**src/rtl/uart_rx_fsm_if.sv**
```systemverilog
// Signal bundle between the RX frame controller and its pin/sampler/checker neighbours.
// UART_RX_ERR_FLAGS_EN adds the per-frame error pulses frm_par_err/frm_stp_err.
interface uart_rx_fsm_if #(
    parameter int PRESC_W = 6
);
    logic               rx_in;
    logic [PRESC_W-1:0] prescale;
    logic               par_en;
    logic               sample_valid;
    logic               strt_glitch;
    logic               par_err;
    logic               stp_err;
    logic [PRESC_W-1:0] edge_cnt;
    logic [3:0]         bit_cnt;
    logic               dat_samp_en;
    logic               strt_chk_en;
    logic               deser_en;
    logic               par_chk_en;
    logic               stp_chk_en;
    logic               data_valid;
    logic               busy;
`ifdef UART_RX_ERR_FLAGS_EN
    logic               frm_par_err;
    logic               frm_stp_err;

    modport master (
        output rx_in, prescale, par_en, sample_valid, strt_glitch, par_err, stp_err,
        input  edge_cnt, bit_cnt, dat_samp_en, strt_chk_en, deser_en, par_chk_en,
               stp_chk_en, data_valid, busy, frm_par_err, frm_stp_err
    );

    modport slave (
        input  rx_in, prescale, par_en, sample_valid, strt_glitch, par_err, stp_err,
        output edge_cnt, bit_cnt, dat_samp_en, strt_chk_en, deser_en, par_chk_en,
               stp_chk_en, data_valid, busy, frm_par_err, frm_stp_err
    );
`else
    modport master (
        output rx_in, prescale, par_en, sample_valid, strt_glitch, par_err, stp_err,
        input  edge_cnt, bit_cnt, dat_samp_en, strt_chk_en, deser_en, par_chk_en,
               stp_chk_en, data_valid, busy
    );

    modport slave (
        input  rx_in, prescale, par_en, sample_valid, strt_glitch, par_err, stp_err,
        output edge_cnt, bit_cnt, dat_samp_en, strt_chk_en, deser_en, par_chk_en,
               stp_chk_en, data_valid, busy
    );
`endif
endinterface

```
**src/rtl/uart_rx_fsm.sv**
```systemverilog
// UART RX frame controller: walks START/DATA/PARITY/STOP, enables the checkers in turn,
// and pulses data_valid for clean frames. UART_RX_ERR_FLAGS_EN adds frm_par_err/frm_stp_err.
module uart_rx_fsm #(
    parameter int DATA_WIDTH = 8,
    parameter int PRESC_W    = 6
) (
    input  logic         clk,
    input  logic         rst_n,
    uart_rx_fsm_if.slave bus
);
    typedef enum logic [2:0] {
        IDLE    = 3'd0,
        START   = 3'd1,
        DATA    = 3'd2,
        PARITY  = 3'd3,
        STOP    = 3'd4,
        ERR_CHK = 3'd5
    } state_t;

    localparam logic [3:0]         LAST_DATA_BIT = 4'(DATA_WIDTH);
    localparam logic [PRESC_W-1:0] EDGE_ONE      = PRESC_W'(1);
    localparam logic [PRESC_W-1:0] EDGE_ZERO     = PRESC_W'(0);

    state_t             state_r;
    state_t             state_s;
    logic [PRESC_W-1:0] edge_cnt_r;
    logic [PRESC_W-1:0] edge_cnt_s;
    logic [PRESC_W-1:0] presc_r;
    logic [3:0]         bit_cnt_r;
    logic [3:0]         bit_cnt_s;
    logic               par_en_r;
    logic               par_err_r;
    logic               par_err_s;
    logic               stp_err_r;
    logic               stp_err_s;
    logic               bit_end_s;
    logic               dat_samp_en_r;
    logic               strt_chk_en_r;
    logic               deser_en_r;
    logic               par_chk_en_r;
    logic               stp_chk_en_r;
    logic               data_valid_r;
    logic               busy_r;
`ifdef UART_RX_ERR_FLAGS_EN
    logic               frm_par_err_r;
    logic               frm_stp_err_r;
`endif

    // Next state, bit/edge counters and error latches
    always_comb begin
        state_s    = state_r;
        edge_cnt_s = edge_cnt_r;
        bit_cnt_s  = bit_cnt_r;
        par_err_s  = par_err_r;
        stp_err_s  = stp_err_r;
        bit_end_s  = (edge_cnt_r == (presc_r - EDGE_ONE));

        if ((state_r != IDLE) && (state_r != ERR_CHK)) begin
            if (bit_end_s) begin
                edge_cnt_s = EDGE_ZERO;
                bit_cnt_s  = bit_cnt_r + 4'd1;
            end else begin
                edge_cnt_s = edge_cnt_r + EDGE_ONE;
                bit_cnt_s  = bit_cnt_r;
            end
        end else begin
            edge_cnt_s = EDGE_ZERO;
            bit_cnt_s  = 4'd0;
        end

        case (state_r)
            IDLE: begin
                par_err_s = 1'b0;
                stp_err_s = 1'b0;
                // The low IDLE cycle already counts as edge 0 of the start bit
                if (!bus.rx_in) begin
                    state_s    = START;
                    edge_cnt_s = EDGE_ONE;
                end else begin
                    state_s = IDLE;
                end
            end
            START: begin
                if (bus.sample_valid && bus.strt_glitch) begin
                    state_s    = IDLE;
                    edge_cnt_s = EDGE_ZERO;
                    bit_cnt_s  = 4'd0;
                end else if (bit_end_s) begin
                    state_s = DATA;
                end else begin
                    state_s = START;
                end
            end
            DATA: begin
                if (bit_end_s && (bit_cnt_r == LAST_DATA_BIT)) begin
                    state_s = par_en_r ? PARITY : STOP;
                end else begin
                    state_s = DATA;
                end
            end
            PARITY: begin
                if (bus.sample_valid && bus.par_err) begin
                    par_err_s = 1'b1;
                end else begin
                    par_err_s = par_err_r;
                end
                if (bit_end_s) begin
                    state_s = STOP;
                end else begin
                    state_s = PARITY;
                end
            end
            STOP: begin
                if (bus.sample_valid && bus.stp_err) begin
                    stp_err_s = 1'b1;
                end else begin
                    stp_err_s = stp_err_r;
                end
                if (bit_end_s) begin
                    state_s = ERR_CHK;
                end else begin
                    state_s = STOP;
                end
            end
            ERR_CHK: begin
                par_err_s = 1'b0;
                stp_err_s = 1'b0;
                // A low line here is the start of a back-to-back frame
                if (!bus.rx_in) begin
                    state_s    = START;
                    edge_cnt_s = EDGE_ONE;
                end else begin
                    state_s = IDLE;
                end
            end
            default: begin
                state_s    = IDLE;
                edge_cnt_s = EDGE_ZERO;
                bit_cnt_s  = 4'd0;
                par_err_s  = 1'b0;
                stp_err_s  = 1'b0;
            end
        endcase
    end

    // State register, frame configuration capture and registered outputs
    always_ff @(posedge clk or negedge rst_n) begin
        if (!rst_n) begin
            state_r       <= IDLE;
            edge_cnt_r    <= EDGE_ZERO;
            bit_cnt_r     <= 4'd0;
            presc_r       <= EDGE_ZERO;
            par_en_r      <= 1'b0;
            par_err_r     <= 1'b0;
            stp_err_r     <= 1'b0;
            dat_samp_en_r <= 1'b0;
            strt_chk_en_r <= 1'b0;
            deser_en_r    <= 1'b0;
            par_chk_en_r  <= 1'b0;
            stp_chk_en_r  <= 1'b0;
            data_valid_r  <= 1'b0;
            busy_r        <= 1'b0;
`ifdef UART_RX_ERR_FLAGS_EN
            frm_par_err_r <= 1'b0;
            frm_stp_err_r <= 1'b0;
`endif
        end else begin
            state_r    <= state_s;
            edge_cnt_r <= edge_cnt_s;
            bit_cnt_r  <= bit_cnt_s;
            par_err_r  <= par_err_s;
            stp_err_r  <= stp_err_s;
            if (state_r == IDLE) begin
                presc_r  <= bus.prescale;
                par_en_r <= bus.par_en;
            end
            strt_chk_en_r <= (state_s == START);
            dat_samp_en_r <= (state_s == START) || (state_s == DATA);
            deser_en_r    <= (state_r == DATA) && bus.sample_valid;
            par_chk_en_r  <= (state_s == PARITY);
            stp_chk_en_r  <= (state_s == STOP);
            data_valid_r  <= (state_s == ERR_CHK) && !(par_err_s || stp_err_s);
            busy_r        <= (state_s != IDLE);
`ifdef UART_RX_ERR_FLAGS_EN
            frm_par_err_r <= (state_s == ERR_CHK) && par_err_s;
            frm_stp_err_r <= (state_s == ERR_CHK) && stp_err_s;
`endif
        end
    end

    assign bus.edge_cnt    = edge_cnt_r;
    assign bus.bit_cnt     = bit_cnt_r;
    assign bus.dat_samp_en = dat_samp_en_r;
    assign bus.strt_chk_en = strt_chk_en_r;
    assign bus.deser_en    = deser_en_r;
    assign bus.par_chk_en  = par_chk_en_r;
    assign bus.stp_chk_en  = stp_chk_en_r;
    assign bus.data_valid  = data_valid_r;
    assign bus.busy        = busy_r;
`ifdef UART_RX_ERR_FLAGS_EN
    assign bus.frm_par_err = frm_par_err_r;
    assign bus.frm_stp_err = frm_stp_err_r;
`endif
endmodule
```
**src/flat_wrapper.sv**
```systemverilog
// flat-port wrapper written by rule: the top's interface ports become plain ports
module uart_rx_fsm_flat 
#(
    parameter int DATA_WIDTH = 8,
    parameter int PRESC_W    = 6
)
  (clk, rst_n, bus_rx_in, bus_prescale, bus_par_en, bus_sample_valid, bus_strt_glitch, bus_par_err, bus_stp_err, bus_edge_cnt, bus_bit_cnt, bus_dat_samp_en, bus_strt_chk_en, bus_deser_en, bus_par_chk_en, bus_stp_chk_en, bus_data_valid, bus_busy);
  uart_rx_fsm_if #(.PRESC_W(PRESC_W)) bus_i ();
  input  logic clk;
  input  logic rst_n;
  input wire logic [$bits(bus_i.rx_in)-1:0] bus_rx_in;
  input wire logic [$bits(bus_i.prescale)-1:0] bus_prescale;
  input wire logic [$bits(bus_i.par_en)-1:0] bus_par_en;
  input wire logic [$bits(bus_i.sample_valid)-1:0] bus_sample_valid;
  input wire logic [$bits(bus_i.strt_glitch)-1:0] bus_strt_glitch;
  input wire logic [$bits(bus_i.par_err)-1:0] bus_par_err;
  input wire logic [$bits(bus_i.stp_err)-1:0] bus_stp_err;
  output wire logic [$bits(bus_i.edge_cnt)-1:0] bus_edge_cnt;
  output wire logic [$bits(bus_i.bit_cnt)-1:0] bus_bit_cnt;
  output wire logic [$bits(bus_i.dat_samp_en)-1:0] bus_dat_samp_en;
  output wire logic [$bits(bus_i.strt_chk_en)-1:0] bus_strt_chk_en;
  output wire logic [$bits(bus_i.deser_en)-1:0] bus_deser_en;
  output wire logic [$bits(bus_i.par_chk_en)-1:0] bus_par_chk_en;
  output wire logic [$bits(bus_i.stp_chk_en)-1:0] bus_stp_chk_en;
  output wire logic [$bits(bus_i.data_valid)-1:0] bus_data_valid;
  output wire logic [$bits(bus_i.busy)-1:0] bus_busy;
  assign bus_i.rx_in = bus_rx_in;
  assign bus_i.prescale = bus_prescale;
  assign bus_i.par_en = bus_par_en;
  assign bus_i.sample_valid = bus_sample_valid;
  assign bus_i.strt_glitch = bus_strt_glitch;
  assign bus_i.par_err = bus_par_err;
  assign bus_i.stp_err = bus_stp_err;
  assign bus_edge_cnt = bus_i.edge_cnt;
  assign bus_bit_cnt = bus_i.bit_cnt;
  assign bus_dat_samp_en = bus_i.dat_samp_en;
  assign bus_strt_chk_en = bus_i.strt_chk_en;
  assign bus_deser_en = bus_i.deser_en;
  assign bus_par_chk_en = bus_i.par_chk_en;
  assign bus_stp_chk_en = bus_i.stp_chk_en;
  assign bus_data_valid = bus_i.data_valid;
  assign bus_busy = bus_i.busy;
  uart_rx_fsm #(.DATA_WIDTH(DATA_WIDTH), .PRESC_W(PRESC_W)) u_core (.clk(clk), .rst_n(rst_n), .bus(bus_i));
endmodule
```
**config.mk**
```make
export PLATFORM = asap7
export DESIGN_NAME = uart_rx_fsm_flat
export DESIGN_NICKNAME = d
export VERILOG_FILES = /design/src/rtl/uart_rx_fsm_if.sv /design/src/rtl/uart_rx_fsm.sv /design/src/flat_wrapper.sv
export SDC_FILE = /design/constraint.sdc
export NUM_CORES = 1
export LEC_CHECK = 0
export BUFFER_PORTS_ARGS = -buffer_cell BUFx4_ASAP7_75t_R
export CORE_MARGIN = 1
export CORE_UTILIZATION = 45
export CORNER = TC
export DETAILED_ROUTE_END_ITERATION = 10
export PLACE_DENSITY = 0.68
export SLEW_MARGIN = 20
export SYNTH_ARGS = -nofsm -noshare
export SYNTH_HDL_FRONTEND = slang
export SYNTH_SLANG_ARGS = --single-unit
```
**constraint.sdc**
```tcl
# times in ps, capacitances in fF
create_clock -name clk -period 383 [get_ports clk]
set_input_delay 19.15 -clock clk [delete_from_list [all_inputs] [get_ports clk]]
set_output_delay 19.15 -clock clk [all_outputs]
set_load 0.5 [all_outputs]
```
==> flow_summary.json, run 1 <==
{
  "syn_avg_cell_area_um2": 0.1440,
  "drv_cap": 0,
  "peakVddDrop_uv": 2586,
  "path_clk_slew_ps": 28,
  "drv_slew": 0,
  "startpoint": "u_core.presc_r[1]",
  "slowest_delay_ps": 77,
  "netlist_instances": 161,
  "critical_path_class": "register to register",
  "grt_max_degree": 30,
  "rrSetupSlack_ps": 48,
  "fmax_mhz": 2987,
  "worstReg2RegStart": "u_core.presc_r[1]",
  "finalCritPeriodShare_pct": 87.41,
  "routedWlPerCell_um": 1.388,
  "ys_ff_latch": 29,
  "synthesis.area_um2": 23.18,
  "rsz0062_at_grt": "no",
  "period_needed_ps": 334.8,
  "dr.pass1.iters": 4,
  "post-place-cells": 268,
  "hpwlAfterDp_um": 310.5,
  "crit_buf_inv": 1,
  "critical_path_peak_fanout": 10,
  "cts_made_buffers": 5,
  "ys.flop_type": "DFFASRHQNx1",
  "clock-sinks": 29,
  "yosysSeqAreaShare_pct": 47.42,
  "drive_gt1_share_pct": 38.46,
  "io_buffers": 30,
  "drtIter0Drc": 21,
  "finalNonFillerCells": 286,
  "worst_pin_slew_ps": 127.8,
  "totalPowerFinal_uw": 392.5,
  "cp_cell_sequence": "AND4x2 > XNOR2x1 > OR3x1 > AOI221x1 > BUFx3 > AND2x2 > NAND2x1 > XNOR2x2 > AND2x2",
  "cts-root-buf": "BUFx2",
  "finClkSkew_ps": 4.444,
  "required_ps": 418,
  "rr_endpoint": "u_core.bus.bit_cnt[2]",
  "initial_core_util_pct": 46.33,
  "syn_to_final_growth_pct": 29.94,
  "cts_hold_buf": 10,
  "cts.path.max_buffers": 2,
  "routed_wl_um": 397,
  "synth_most_common_cell": "INVx1",
  "yosysUniqueCellTypes": 33,
  "grt_pass1_wl_um": 681,
  "die_w_um": 9.177,
  "crit_slowest_cell": "DFFASRHQNx1",
  "cts_setup_buffers": 0,
  "slew_headroom_pct": 60.06,
  "nets": 247,
  "num_vias": 1556,
  "design_area_um2": 30.12,
  "powerDensity_mw_per_mm2": 13030,
  "crit_family": "simple AND/OR/NAND/NOR gates",
  "worst_ep_arrival_time_ps": 370,
  "fillCellCount": 301,
  "rows": 26,
  "gp_congestion": 0.5128,
  "cts-htree-levels": 2,
  "synth.top_cells.by_area": "DFFASRHQNx1, INVx1, AND2x2",
  "viasPerCell": 5.441,
  "drc": 0,
  "die-area_um2": 84.22,
  "synthArstFlopShare_pct": 100.0,
  "leakagePower_uw": 0.02216,
  "synth_top_area_share_pct": 47.42,
  "design.core.area_um2": 50.04,
  "rr_worst_depth": 9,
  "final-seq-area_um2": 10.99,
  "hp-start": "bus_prescale[2]",
  "hold_viol_final": 0,
  "grt_pass1_vias": 1572,
  "start_kind": "register",
  "endpoint": "u_core.bus.bit_cnt[2]",
  "cts_tree": "built",
  "placed_cell_area_um2": 28.71,
  "multi_input_area_um2": 10.32,
  "grt_usage_pct": 6.282,
  "crit_top_cell": "AND2x2",
  "ys_warn_count": 1,
  "cts_resized": 0,
  "grt.overflow.total": 0,
  "cp-end-kind": "register",
  "status": "finished, final reports clean",
  "io_pins": 31,
  "synthTopCellsByCount": "INVx1, DFFASRHQNx1, AND2x2, NAND2x1, OA21x2",
  "num_antenna_cells": 0,
  "yosysTopAreaCell": "DFFASRHQNx1",
  "min_path_type": "primary input to register",
  "setup_viol": 0,
  "ant_nets": 0,
  "fin_tns_setup_ps": 0,
  "clkLatencyLatePin_ps": 51,
  "die_h_um": 9.177,
  "path_depth": 9
}
==> cell usage in the layout (no fill, tap or decap), drive strengths merged, types with 2 or more instances in the layout <==
cell	instances
AND2	13
AND3	7
AND4	7
AO21	7
AO32	2
AOI21	2
AOI22	2
BUF	48
DFFASRHQN	29
INV	34
NAND2	11
NAND3	2
NOR2	4
OA21	10
OAI21	2
OR2	3
OR3	7
TIEHI	29
XNOR2	6
XOR2	4
==> worst reg2reg max path: stages, from the launching register on <==
cell and delay (ps):
DFFASRHQNx1 77, AND4x2 49, XNOR2x1 24, OR3x1 20, AOI221x1 22, BUFx3 35, AND2x2 29, NAND2x1 18
XNOR2x2 28, AND2x2 19
==> worst min path at each step <==
stage,cells after the start,slack [ps],to
after floorplan,0,-2,u_core.bus.bit_cnt[0]
after global placement,1,35,u_core.bus.dat_samp_en
after detailed placement,1,36,u_core.bus.stp_chk_en
after CTS,3,5,u_core.presc_r[2]
after global routing,3,2,u_core.presc_r[2]
final,3,7,u_core.presc_r[2]
==> stage by stage <==
step	util [%]	hold WS, ps	worst slack (ps)
global route	60.20	2.329	38.71
global placement	57.37	35.33	57.74
floorplan	-	-2.013	72.63
CTS	60.20	5.434	48.13
detailed placement	57.37	36.02	52.18
finish	60.20	7.000	48.21
==> flip-flops by register name (all words and copies together) (netlist names), 3 cells and up <==
name and count:
u_core.presc_r 6, u_core.state_r 3, u_core.bus.bit_cnt 4, u_core.bus.edge_cnt 6
==> metal layers <==
| metal | routed length, µm | GRT usage (%) | part of all wire, % |
|---|---|---|---|
| M2 | 156 | 13.35 | 39 |
| M3 | 197 | 11.88 | 50 |
| M4 | 26 | 2.586 | 6.5 |
| M5 | 18 | 3.003 | 4.5 |
| M6 | 0 | 0 | 0 |
| M7 | 0 | 0 | 0 |
==> cells by family (layout without fill, tap and decap cells) <==
kind of cell	Yosys count	after routing	share of synthesized area [%]
simple gates	56	56	23.90
buf+inv	37	82	7.862
flops	29	29	47.42
compound gates	28	28	13.65
xor+xnor	10	10	6.981
other cells	1	29	0.1887
==> report_power, final <==
part | internal (µW) | total, µW | switching [µW] | leakage, µW
Combinational | 106 | 196 | 89.2 | 0.0168
Sequential | 112 | 140 | 28.9 | 0.00464
Clock | 25.5 | 56.3 | 30.9 | 0.000725
Total | 244 | 392 | 149 | 0.0222
==> area by class of cell <==
| cell class | instances | area share (%) |
|---|---|---|
| clock buffer | 7 | 2.033 |
| clock inverter | 1 | 0.2420 |
| inverter | 33 | 4.840 |
| multi-input combinational | 94 | 34.27 |
| sequential | 29 | 36.50 |
| tap | 52 | 5.034 |
| tie | 29 | 4.211 |
| timing repair buffer | 41 | 12.88 |
Note: power is estimated with default switching activity, not from simulation.
==> run 2: changes to the inputs <==
--- a/config.mk
+++ b/config.mk
@@ -11,7 +11,8 @@
 export CORNER = TC
 export DETAILED_ROUTE_END_ITERATION = 10
 export PLACE_DENSITY = 0.68
-export SLEW_MARGIN = 20
+export REMOVE_ABC_BUFFERS = 1
+export SLEW_MARGIN = 5
 export SYNTH_ARGS = -nofsm -noshare
 export SYNTH_HDL_FRONTEND = slang
 export SYNTH_SLANG_ARGS = --single-unit
==> run 2 against run 1 <==
  * Setup slack got worse by 3.1 ps
  * Critical endpoint unchanged
  * Final area rose by 0.77%
  * Sequential cell count did not move
  * Cell count did not move
  * Non-clock buffer count did not move
  * Clock power rose by 29%
  * Critical path type unchanged
==> flow_summary.json, run 2 (synthesis results as in run 1) <==
{
  "design_area_um2": 30.36,
  "hp-start": "bus_prescale[2]",
  "gp_congestion": 0.5254,
  "routed_wl_um": 431,
  "hpwlAfterDp_um": 331,
  "wl_m3_um": 210,
  "min_to": "u_core.presc_r[2]",
  "cts_made_buffers": 5,
  "worstReg2RegStart": "u_core.bus.edge_cnt[3]",
  "viasPerCell": 5.657,
  "period_needed_ps": 337.9,
  "critical_path_class": "register to register",
  "required_ps": 417,
  "path_clk_slew_ps": 28,
  "whs_path_depth": 3,
  "drtIter0Drc": 31,
  "die_w_um": 9.177,
  "ant_nets": 0,
  "cts_setup_buffers": 0,
  "rrSetupSlack_ps": 45,
  "io_pins": 31,
  "cp-end-kind": "register",
  "cts-root-buf": "BUFx2",
  "rr_endpoint": "u_core.bus.bit_cnt[2]",
  "clkLatencyLatePin_ps": 50,
  "die-area_um2": 84.22,
  "grt_usage_pct": 6.750,
  "syn_to_final_growth_pct": 30.94,
  "final_cell_mix": "INVx1, BUFx4, DFFASRHQNx1, TIEHIx1, BUFx2",
  "grt_pass1_wl_um": 725,
  "start_kind": "register",
  "num_vias": 1618,
  "nets": 247,
  "peakVddDrop_uv": 2726,
  "finClkSkew_ps": 3.770,
  "clock-sinks": 29,
  "initial_core_util_pct": 46.33,
  "final-seq-area_um2": 10.99,
  "setup_viol": 0,
  "hold_viol_final": 0,
  "drive_gt1_share_pct": 38.46,
  "drc": 0,
  "cts-htree-levels": 2,
  "slew_headroom_pct": 59.38,
  "cts_tree": "built",
  "grt_pass1_vias": 1593,
  "worst_ep_arrival_time_ps": 372,
  "die_h_um": 9.177,
  "rows": 26,
  "design.core.area_um2": 50.04,
  "mostFrequentLayoutCell": "INVx1",
  "wl_m2_um": 165,
  "cts.path.max_buffers": 2,
  "drv_cap": 0,
  "num_antenna_cells": 0,
  "leakagePower_uw": 0.02256,
  "min_path_type": "primary input to register",
  "fillCellCount": 280,
  "placed_cell_area_um2": 28.71,
  "drv_slew": 0,
  "grt.overflow.total": 0,
  "fmax_mhz": 2959,
  "critical_path_peak_fanout": 10,
  "grt_max_degree": 30,
  "finalCritPeriodShare_pct": 88.22,
  "fin_tns_setup_ps": 0,
  "io_buffers": 30,
  "worst_pin_slew_ps": 130.0,
  "dr.pass1.iters": 4,
  "powerDensity_mw_per_mm2": 13560,
  "status": "finished, final reports clean",
  "multi_input_area_um2": 10.32,
  "rsz0062_at_grt": "no",
  "routedWlPerCell_um": 1.507,
  "rr_worst_depth": 9,
  "wl_m4_um": 30
}
==> run 2: changes by cell type in the layout (fill, tap and decap cells not counted), sizes merged <==
cell  before  now
BUF       48   49
INV       34   33
==> run 2: critical path: stages, from the launching register on <==
cell         delay [ps]
DFFASRHQNx1          80
XOR2x2               48
AND4x1               36
AOI21x1              12
AOI221x1             19
BUFx3                33
AND2x2               28
NAND2x1              14
XNOR2x2              31
AND2x2               19
==> run 2: stage by stage <==
stage	utilization [%]	hold slack, ps	setup WS [ps]	instances	total power (µW)
2_1_floorplan	-	-2.013	17.59	185	296.1
3_3_place_gp	57.37	35.42	58.06	268	335.9
3_5_place_dp	57.37	35.60	51.44	268	340.0
4_1_cts	60.66	7.785	43.68	286	413.3
5_1_grt	60.66	6.972	34.64	286	427.4
6_report	60.66	8.565	45.10	286	411.6
==> run 2: layer usage <==
| metal | GRT usage (%) | part of all wire [%] | vias up |
|---|---|---|---|
| M7 | 0 | 0 | - |
| M4 | 2.107 | 7.0 | 24 |
| M3 | 12.80 | 49 | 85 |
| M5 | 3.854 | 5.8 | 0 |
| M6 | 0 | 0 | 0 |
| M1 | - | - | 629 |
| M2 | 14.39 | 38 | 880 |
==> run 2: worst max-delay path by stage <==
stage | from | endpoint | slack (ps)
6_report | u_core.bus.edge_cnt[3] | u_core.bus.bit_cnt[2] | 45
5_1_grt | u_core.bus.edge_cnt[3] | u_core.bus.bit_cnt[2] | 35
4_1_cts | u_core.bus.edge_cnt[3] | u_core.bus.bit_cnt[2] | 44
3_5_place_dp | u_core.bus.edge_cnt[3] | u_core.bus.bit_cnt[2] | 51
3_3_place_gp | u_core.presc_r[1] | u_core.bus.busy | 58
2_1_floorplan | u_core.presc_r[1] | u_core.bus.busy | 18
==> run 2: power breakdown <==
part,switching [µW],internal [µW],total (µW)
Combinational,91.5,107,198
Sequential,29.3,112,141
Clock,31.2,41.5,72.7
Total,152,260,412
==> run 2: repair_timing <==
action                    CTS  global route
resized for setup           0             0
hold buffers               10             0
hold endpoints to repair   37             0
==> run 2: cell type report <==
| type | instances | share of cell area [%] |
|---|---|---|
| multi-input combinational | 94 | 34.01 |
| tap | 52 | 4.995 |
| inverter | 33 | 4.803 |
| timing repair buffer | 41 | 12.78 |
| sequential | 29 | 36.22 |
| tie | 29 | 4.179 |
| clock buffer | 8 | 3.026 |
